**src/rtl/gpio_in_debounce.sv**
```systemverilog
// Switch/button input port: 2-flop synchronisers, tick-sampled debounce, sticky
// press/change event flags with clear-on-read, registered read port and level irq.
module gpio_in_debounce #(
  parameter int SW_WIDTH        = 18,
  parameter int KEY_WIDTH       = 3,
  parameter int DATA_WIDTH      = 32,
  parameter int DEBOUNCE_CYCLES = 1000,
  parameter int CNT_WIDTH       = 16
) (
  input  logic                  clk_div8,
  input  logic                  rst_n,
  input  logic [SW_WIDTH-1:0]   sw_in,
  input  logic [KEY_WIDTH-1:0]  key_n_in,
  input  logic                  rd_en,
  input  logic                  rd_sel,
  output logic [DATA_WIDTH-1:0] rd_data,
  output logic                  rd_valid,
  output logic                  irq
);

  localparam int IN_W = SW_WIDTH + KEY_WIDTH;

  logic [SW_WIDTH-1:0]   sw_meta_q, sw_sync_q;
  logic [KEY_WIDTH-1:0]  key_meta_q, key_sync_q;
  logic [IN_W-1:0]       synced, diff;
  logic [IN_W-1:0]       samp_q, samp_d, stable_q, stable_d;
  logic [CNT_WIDTH-1:0]  cnt_q, cnt_d;
  logic                  tick;
  logic [KEY_WIDTH-1:0]  key_evt_q, key_evt_d, key_set, key_clr;
  logic                  sw_chg_q, sw_chg_d, sw_set, sw_clr, rd_clr;
  logic [DATA_WIDTH-1:0] rd_data_q, rd_data_d;
  logic                  rd_valid_q, irq_q, irq_d;

  // Stable/sample vectors are laid out {key, sw} so the level word is a plain copy.
  assign synced = {~key_sync_q, sw_sync_q};

  always_comb begin
    tick  = (cnt_q == CNT_WIDTH'(DEBOUNCE_CYCLES - 1));
    cnt_d = tick ? '0 : cnt_q + CNT_WIDTH'(1);

    diff     = synced ^ samp_q;
    samp_d   = samp_q;
    stable_d = stable_q;
    if (tick) begin
      samp_d   = synced;
      stable_d = (synced & ~diff) | (stable_q & diff);
    end

    key_set = stable_d[IN_W-1:SW_WIDTH] & ~stable_q[IN_W-1:SW_WIDTH];
    sw_set  = |(stable_d[SW_WIDTH-1:0] ^ stable_q[SW_WIDTH-1:0]);

    // A flag setting in the clearing cycle survives; it was not in the returned word.
    rd_clr    = rd_en & rd_sel;
    key_clr   = rd_clr ? key_evt_q : '0;
    sw_clr    = rd_clr & sw_chg_q;
    key_evt_d = (key_evt_q & ~key_clr) | key_set;
    sw_chg_d  = (sw_chg_q & ~sw_clr) | sw_set;

    rd_data_d = rd_data_q;
    if (rd_en) begin
      rd_data_d = rd_sel ? DATA_WIDTH'({sw_chg_q, key_evt_q}) : DATA_WIDTH'(stable_q);
    end

    irq_d = sw_chg_q | (|key_evt_q);
  end

  always_ff @(posedge clk_div8 or negedge rst_n) begin
    if (!rst_n) begin
      sw_meta_q  <= '0;
      sw_sync_q  <= '0;
      key_meta_q <= '1;
      key_sync_q <= '1;
      cnt_q      <= '0;
      samp_q     <= '0;
      stable_q   <= '0;
      key_evt_q  <= '0;
      sw_chg_q   <= 1'b0;
      rd_data_q  <= '0;
      rd_valid_q <= 1'b0;
      irq_q      <= 1'b0;
    end else begin
      sw_meta_q  <= sw_in;
      sw_sync_q  <= sw_meta_q;
      key_meta_q <= key_n_in;
      key_sync_q <= key_meta_q;
      cnt_q      <= cnt_d;
      samp_q     <= samp_d;
      stable_q   <= stable_d;
      key_evt_q  <= key_evt_d;
      sw_chg_q   <= sw_chg_d;
      rd_data_q  <= rd_data_d;
      rd_valid_q <= rd_en;
      irq_q      <= irq_d;
    end
  end

  assign rd_data  = rd_data_q;
  assign rd_valid = rd_valid_q;
  assign irq      = irq_q;

endmodule

```
**config.mk**
```make
export PLATFORM = asap7
export DESIGN_NAME = gpio_in_debounce
export DESIGN_NICKNAME = d
export VERILOG_FILES = /design/src/rtl/gpio_in_debounce.sv
export SDC_FILE = /design/constraint.sdc
export NUM_CORES = 1
export LEC_CHECK = 0
export BUFFER_PORTS_ARGS = -buffer_cell BUFx4_ASAP7_75t_R
export CORE_MARGIN = 0.75
export CORE_UTILIZATION = 30
export CORNER = BC
export CTS_CLUSTER_DIAMETER = 30
export DETAILED_ROUTE_END_ITERATION = 12
export GPL_TIMING_DRIVEN = 0
export MAX_ROUTING_LAYER = M5
export PLACE_DENSITY = 0.57
export SYNTH_ARGS = -nofsm -noshare
export SYNTH_HDL_FRONTEND = slang
export SYNTH_SLANG_ARGS = --single-unit
```
**constraint.sdc**
```tcl
# times in ps, capacitances in fF
create_clock -name clk_div8 -period 370 [get_ports clk_div8]
set_input_delay 74 -clock clk_div8 [delete_from_list [all_inputs] [get_ports clk_div8]]
set_output_delay 74 -clock clk_div8 [all_outputs]
set_load 5 [all_outputs]
```
==> flow_summary.toml, run 1 <==
[outcome]
status = "completed"

[detailed_routing]
routed_via_density = 6.04
vias = 4718
drt_wl_total_mm = 1.33
drt_pass1_iterations = 4
ant_nets = 0
post_drt_wl_per_cell_um = 1.71
route.detailed.drc = 0
drt-initial-drc-count = 165

[cts]
cts_root_buf = "BUFx4"
cts_setup_buffers = 0
hold_buffers = 0
cts-resized-gates = 0
path_clk_slew_ps = 12
cts_tree = "done"
cts.sinks = 127
cts-buffers-inserted = 17
clkLatencyLatePin_ps = 63
clk_path_buf_depth = 2
cts_htree_levels = 4

[setup_path]
worstPathCellList = "OR5x1, OR5x1, OR3x2, OR3x2, OR3x2, XOR2x2"
endpoint_kind = "register"
crit_slowest_cell = "DFFASRHQNx1"
critPathMaxStageDelay_ps = 57
critPathLaunch = "cnt_q[0]"
crit_family = "simple AND/OR/NAND/NOR gates"
crit_end = "cnt_q[15]"
start_kind = "register"
cp.required_ps = 416
r2r-start = "cnt_q[0]"
worst-path-stages = 6
r2r_slack_ps = 93
critPathMaxFanout = 6
worstPathBufferInverterCount = 0
rr_worst_depth = 6
r2r_end = "cnt_q[15]"
path_common_cell = "OR3x2"
cp.arrival_ps = 324
path_class = "reg2reg"

[global_routing]
grt_usage_pct = 7.34
overflow = 0
grt_max_degree = 128
grt_pass1_wl_mm = 2.18
grt_pass1_vias = 4493

[timing]
period_minus_slack_ps = 277
fmax_mhz = 3600
post-route-period-util_pct = 75.0
finClkSkew_ps = 5.91
setup_slack_ps = 92.5
drv_slew = 0
slew_headroom_pct = 57.5
rsz0062_at_grt = "false"
tns_ps = 0
worstMarginPinSlew_ps = 136
final-setup-viol-count = 0
hold_violations = 0

[floorplanning]
io_pins = 59
die_x_um = 17.6
core_um2 = 255
die_y_um = 17.6
dieArea_um2 = 308
start_util_pct = 30.3
row_count = 59

[logic_synthesis]
ys.warnings.count = 1
synth_cells = 449
yosysTopAreaCell = "DFFASRHQNx1"
postSynthAreaPerCell_um2 = 0.172
synth_top_area_share_pct = 62.3
synthTopCellsByArea = "DFFASRHQNx1 62%, OAI22x1 5.5%, INVx1 4.4%, AOI21x1 3.5%, AND2x2 2.4%"
yosys_most_used_dff = "DFFASRHQNx1"
ys_top_cells_by_count = "127 x DFFASRHQNx1, 78 x INVx1, 29 x OAI22x1"
ys_seq_area_share_pct = 62.3
ys_seq_elements = 127
synthDistinctLibCells = 31
netlist_area_um2 = 77.3
yosysMostFrequentCell = "DFFASRHQNx1"
async_reset_ff_share_pct = 100

[final_layout]
area_delta_synth_final_pct = 25.2
n_antenna_cell = 0
post-route-util_pct = 37.9
nNetsFinal = 677
drive_gt1_share_pct = 25.6

[placed_design]
routabilityCongestion = 0.594
portBuffers = 47
place_ws_ps = 97.3
dp_hpwl_um = 950

[min_path]
hp-class = "in2reg"

[power]
p_leak_uw = 0.0434
power_density_mw_per_mm2 = 9840
power_uw = 952
max-vdd-ir-drop_v = 0.00338

[job]
max-cap-violations = 0
==> through the flow <==
step / instance area [um^2] / std cells / hold WS [ps]
finish: 96.8 / 781 / 14.1
global route: 96.8 / 781 / 11.1
global placement: 91.5 / 750 / 31.3
floorplan: 83.3 / 585 / 30.8
detailed placement: 91.5 / 750 / 31.1
CTS: 96.5 / 780 / 11.1
==> where the power goes <==
| part | total [uW] | internal, uW | leakage [uW] | switching (uW) |
|---|---|---|---|---|
| sequential | 348 | 340 | 0.0136 | 7.40 |
| combinational | 58.8 | 17.9 | 0.0253 | 40.9 |
| clock | 546 | 347 | 0.00451 | 199 |
| total | 952 | 705 | 0.0434 | 247 |
==> registers in the layout, indices dropped and copies added (netlist names) <==
signal and cells:
rd_data 21, sw_chg_q 1, key_sync_q 3, key_evt_q 3, key_meta_q 3, cnt_q 16
irq 1, sw_sync_q 18, rd_valid 1, sw_meta_q 18, stable_q 21, samp_q 21
==> kinds of logic (layout without fill, tap and decap cells) <==
group / count (synthesis) / after routing / share of synthesized area [%]
DFF: 127 / 127 / 62.3
AOI/OAI and AO/OA: 121 / 121 / 18.5
buffers and inverters: 103 / 181 / 6.77
and+or+nand+nor: 89 / 89 / 10.9
xor gates and xnor gates: 7 / 7 / 1.45
other: 2 / 138 / 0.113
==> cell type report <==
| type | instances | area, um^2 |
|---|---|---|
| Clock buffer | 26 | 4.65 |
| Inverter | 78 | 3.41 |
| Tap cell | 118 | 3.44 |
| Clock inverter | 4 | 0.306 |
| Sequential cell | 127 | 48.1 |
| Buffer | 25 | 1.82 |
| Fill cell | 1198 | 159 |
| Multi-Input combinational cell | 217 | 23.9 |
| Tie cell | 138 | 6.04 |
| Timing Repair Buffer | 48 | 5.12 |
==> metal layers <==
layer	routed length [um]	track usage (%)
M2	530	12.8
M6	0	-
M4	110	2.12
M5	39	1.93
M3	652	10.9
M7	0	-
==> cell usage in the layout, fill, tap and decap left out, types with 2 or more instances in the layout <==
cell and instances:
AND3x1 13, AO32x1 2, INVx3 3, OR3x4 2, INVx1 78, DFFASRHQNx1 127
OAI21x1 14, BUFx2 29, OAI22x1 29, OR3x1 5, NAND2x1 16, NOR2x1 11
TIELOx1 11, OR5x1 3, BUFx4 48, BUFx10 16, OA21x2 18, BUFx8 3
OA211x2 5, OR2x2 2, OA33x2 2, OR3x2 3, NOR3x1 3, AO21x1 21
AOI21x1 23, AND4x1 3, AO33x2 5, XOR2x2 6, TIEHIx1 127, OR2x4 2
BUFx12 2, AND2x2 21, OR4x1 5
==> worst min-delay path by stage <==
stage	start	endpoint	cells after the start
4_1_cts	sw_in[12]	sw_meta_q[12]	1
2_1_floorplan	key_meta_q[0]	key_sync_q[0]	1
5_1_grt	sw_in[12]	sw_meta_q[12]	1
3_5_place_dp	sw_meta_q[14]	sw_sync_q[14]	1
3_3_place_gp	sw_meta_q[14]	sw_sync_q[14]	1
6_report	sw_in[12]	sw_meta_q[12]	1
Power figures use the tool's default switching activity.
==> run 2, diff against run 1 <==
- PLACE_DENSITY: 0.57 -> 0.59
- clock period: 370 -> 235 ps (I/O delays scaled with it)
==> run 2 against run 1 <==
Largest cell class unchanged. Critical path type unchanged. Via count up 0.89%. Critical endpoint unchanged. Clock power up 64%. Core utilization increased by 1.7 points. Global-route usage down 0.24 points.
==> flow_summary.toml, run 2 (same netlist as run 1, synthesis figures left out) <==
[placed_design]
dp.cells = 750
routabilityCongestion = 0.562
place_ws_ps = -30.2
portBuffers = 47
placed_cell_area_um2 = 91.5
dp_hpwl_um = 890

[final_layout]
layout_common_cells = "127 x DFFASRHQNx1, 127 x TIEHIx1, 78 x INVx1, 66 x BUFx2, 48 x BUFx4"
nNetsFinal = 729
final_cell_area_um2 = 101
post-route-util_pct = 39.6
final_cell_count_no_fill = 835
drive_gt1_share_pct = 31.4
n_antenna_cell = 0
area_delta_synth_final_pct = 30.7

[timing]
rsz0062_at_grt = "true"
setup_slack_ps = 3.98
period_minus_slack_ps = 231
finClkSkew_ps = 4.28
final-setup-viol-count = 0
slew_headroom_pct = 0.819
drv_slew = 0
post-route-period-util_pct = 98.3
worstMarginPinSlew_ps = 317
fmax_mhz = 4330
hold_violations = 0

[setup_path]
r2r_slack_ps = 4
r2r-start = "cnt_q[3]"
start_kind = "register"
endpoint_kind = "register"
r2r_end = "cnt_q[15]"
rr_worst_depth = 6
cp.required_ps = 282
critPathMaxStageDelay_ps = 46
worstPathCellList = "OR5x1, OR5x1, OR3x2, OR3x2, OR3x2, XOR2x2"
critPathMaxFanout = 3
path_class = "reg2reg"
path_common_cell = "OR3x2"
crit_slowest_cell = "DFFASRHQNx1"
cp.arrival_ps = 278

[detailed_routing]
drt-initial-drc-count = 95
vias = 4760
routed_via_density = 5.70
ant_nets = 0
drt_wl_total_mm = 1.28
post_drt_wl_per_cell_um = 1.53
drt_pass1_iterations = 3
route.detailed.drc = 0

[cts]
cts_tree = "done"
clk_path_buf_depth = 2
clkLatencyLatePin_ps = 63
path_clk_slew_ps = 12
cts.sinks = 127
cts_htree_levels = 4
cts-buffers-inserted = 17
cts_root_buf = "BUFx4"

[outcome]
status = "completed"

[min_path]
worstHoldStart = "sw_in[8]"
hold_end = "sw_meta_q[8]"
holdPathStages = 3
hp-class = "in2reg"

[floorplanning]
io_pins = 59
core_um2 = 255
die_x_um = 17.6
start_util_pct = 30.3
die_y_um = 17.6
row_count = 59
dieArea_um2 = 308

[global_routing]
grt_pass1_wl_mm = 2.12
grt_usage_pct = 7.10
grt_max_degree = 128
overflow = 0
grt_pass1_vias = 4413

[job]
max-cap-violations = 0

[power]
p_leak_uw = 0.0475
power_density_mw_per_mm2 = 15300
max-vdd-ir-drop_v = 0.00509
[run 2: cell types whose count changed in the layout (fill, tap and decap cells not counted), sizes merged]
cell,change
BUF,+48
INV,+6
[run 2: final cells by class]
| class | instances | area (um^2) |
|---|---|---|
| Multi-Input combinational cell | 217 | 23.9 |
| Inverter | 78 | 3.41 |
| Timing Repair Buffer | 100 | 8.79 |
| Sequential cell | 127 | 48.1 |
| Tap cell | 118 | 3.44 |
| Fill cell | 1290 | 154 |
| Clock inverter | 10 | 0.904 |
| Tie cell | 138 | 6.04 |
| Clock buffer | 22 | 4.32 |
| Buffer | 25 | 2.17 |
[run 2: worst max-delay path by stage]
stage               startpoint   endpoint  slack [ps]  depth (start not counted)
finish                cnt_q[3]  cnt_q[15]           4                          6
global placement      cnt_q[0]  cnt_q[15]         -31                          6
detailed placement    cnt_q[0]  cnt_q[15]         -30                          6
global route          cnt_q[3]  cnt_q[15]        -0.4                          6
CTS                   cnt_q[3]  cnt_q[15]          -5                          6
floorplan             cnt_q[0]  cnt_q[15]         -20                          6
[run 2: repair_timing]
action,in CTS,in global routing
gates resized for setup,7,5
hold endpoints to repair,22,1
pin swaps,4,2
hold buffers,43,1
setup endpoints to repair,13,25
setup buffers,7,2
[run 2: metrics by stage]
stage	TNS (ps)	hold WS (ps)	total power (uW)
finish	0	12.0	1550
global route	-0.368	8.57	1600
CTS	-6.04	0.420	1560
detailed placement	-194	31.1	649
global placement	-184	31.0	649
floorplan	-20.8	21.2	609
[run 2: critical path: cells and delay by family (launching register included)]
| kind | cells | cell delay, ps |
|---|---|---|
| xor+xnor | 1 | 24 |
| flops | 1 | 46 |
| simple gates | 5 | 144 |
[run 2: power by group]
part	leakage, uW	total (uW)	switching (uW)	internal, uW
clock network	0.00477	895	357	538
logic	0.0292	105	67.3	38.2
registers	0.0136	548	11.4	536
[run 2: metal layers]
metal	vias to the layer above	part of all wire [%]	routed length, um	global-route usage, %
M1	1859	-	-	-
M2	2704	42	541	12.8
M3	158	49	619	10.3
M4	39	6.3	80	2.01
M5	0	2.6	33	1.85
M6	0	0	0	-
M7	-	0	0	-
==> run 3, diff against run 2 <==
- CORE_UTILIZATION: 30 -> 53
- PLACE_DENSITY: 0.59 -> 0.86
- SETUP_SLACK_MARGIN: not set -> 15.0
==> run 3 against run 2 <==
The run now ends with negative setup slack unresolved. First-iteration DRC count rose by 74%. Via count rose by 5.1%. Clock skew fell by 0.40 ps. Register-to-register slack lost 6 ps. Core utilization grew 31 points. Setup slack lost 5.7 ps. Critical path type unchanged. Largest power group unchanged.
==> flow_summary.toml, run 3 (same netlist as run 1, synthesis figures left out) <==
[power]
max-vdd-ir-drop_v = 0.00740
p_leak_uw = 0.0488
power_density_mw_per_mm2 = 15500

[floorplanning]
io_pins = 59
dieArea_um2 = 184
row_count = 44
die_y_um = 13.6
start_util_pct = 54.0
die_x_um = 13.6
core_um2 = 143

[cts]
clkLatencyLatePin_ps = 61
cts.sinks = 127
cts_tree = "done"
clk_path_buf_depth = 2
cts_htree_levels = 4
cts_root_buf = "BUFx4"
cts-buffers-inserted = 17
path_clk_slew_ps = 11

[global_routing]
overflow = 0
grt_usage_pct = 11.9
grt_max_degree = 128
grt_pass1_vias = 4662
grt_pass1_wl_mm = 2.13

[placed_design]
portBuffers = 47
placed_cell_area_um2 = 90.7
routabilityCongestion = 0.612
dp_hpwl_um = 862
place_ws_ps = -30.2

[timing]
worstMarginPinSlew_ps = 249
rsz0062_at_grt = "true"
finClkSkew_ps = 3.89
setup_slack_ps = -1.68
slew_headroom_pct = 22.3
drv_slew = 0
post-route-period-util_pct = 101
hold_violations = 0
period_minus_slack_ps = 237
final-setup-viol-count = 1
fmax_mhz = 4230

[setup_path]
cp.required_ps = 281
critPathMaxFanout = 3
start_kind = "register"
endpoint_kind = "register"
path_class = "reg2reg"
cp.arrival_ps = 282

[final_layout]
layout_common_cells = "127 x DFFASRHQNx1, 127 x TIEHIx1, 78 x INVx1, 63 x BUFx2, 48 x BUFx4"
n_antenna_cell = 0
drive_gt1_share_pct = 31.8
nNetsFinal = 733
area_delta_synth_final_pct = 30.4
final_cell_area_um2 = 101
post-route-util_pct = 70.5

[detailed_routing]
ant_nets = 0
routed_via_density = 6.19
drt_wl_total_mm = 1.33
vias = 5004
route.detailed.drc = 0
drt-initial-drc-count = 165
wl_m3_um = 718
post_drt_wl_per_cell_um = 1.65
drt-m2-wl_um = 432
wl_m4_um = 139
drt_pass1_iterations = 4

[min_path]
hp-class = "in2reg"

[outcome]
status = "finished with violations"
violations = "negative setup slack"

[job]
max-cap-violations = 0
==> run 3: changes by cell type in the layout (fill, tap and decap cells not counted) <==
cell / previous run / this run
BUFx12: 3 / 4
INVx3: 2 / 4
INVx4: 4 / 2
BUFx6f: 2 / 4
BUFx2: 66 / 63
BUFx3: 10 / 14
==> run 3: timing repair <==
item	CTS	global route
pin swaps	5	2
gates resized for setup	8	5
hold buffers	26	17
hold endpoints to repair	22	17
setup buffers	10	4
endpoints found under the setup margin	37	10
==> run 3: worst paths after layout <==
path | from | endpoint | slack, ps | depth (start not counted)
worst min register to register | sw_meta_q[7] | sw_sync_q[7] | 28 | 1
min in group asynchronous | rst_n | sw_meta_q[15] | 22 | 1
worst max register to register | cnt_q[4] | cnt_q[15] | -2 | 6
max in group asynchronous | rst_n | key_sync_q[1] | 103 | 1
worst min-delay path | sw_in[16] | sw_meta_q[16] | 2 | 2
worst max-delay path | cnt_q[4] | cnt_q[15] | -2 | 6
==> run 3: metal layers <==
metal	vias to the layer above	share of wire [%]	GRT usage, %
M3	341	54	19.2
M4	44	10	2.67
M2	2752	32	19.9
M6	0	0	-
M7	-	0	-
M1	1867	-	-
M5	0	3.2	3.30
==> run 3: critical path, stage by stage (launching register included) <==
cell and delay (ps):
DFFASRHQNx1 47, OR5x1 38, OR5x1 34, OR3x2 27
OR3x2 26, OR3x2 25, XOR2x2 24
==> run 3: where the power goes <==
group	total [uW]	leakage [uW]	switching (uW)	internal, uW
Clock	910	0.00493	351	559
Combinational	106	0.0303	68.0	37.9
Sequential	548	0.0136	11.8	536
==> run 3: stage by stage <==
step           setup TNS [ps]  total power, uW  cells  hold slack (ps)
2_1_floorplan           -20.4              609    585             21.2
3_3_place_gp            -39.7              646    720             31.0
3_5_place_dp            -68.7              648    720             31.1
4_1_cts                 -6.90             1560    788            0.133
5_1_grt                 -4.11             1600    809            0.105
6_report                -1.68             1560    809             2.40
==> run 3: layout make-up <==
| cell class | instances | area, um^2 |
|---|---|---|
| plain buffers | 25 | 2.19 |
| clock buffers | 22 | 4.48 |
| clock inverters | 10 | 0.875 |
| fillers | 656 | 42.2 |
| inverters | 78 | 3.41 |
| multi-input cells | 217 | 23.9 |
| flip-flops and latches | 127 | 48.1 |
| well taps | 88 | 2.57 |
| tie cells | 138 | 6.04 |
| repair buffers | 104 | 9.27 |
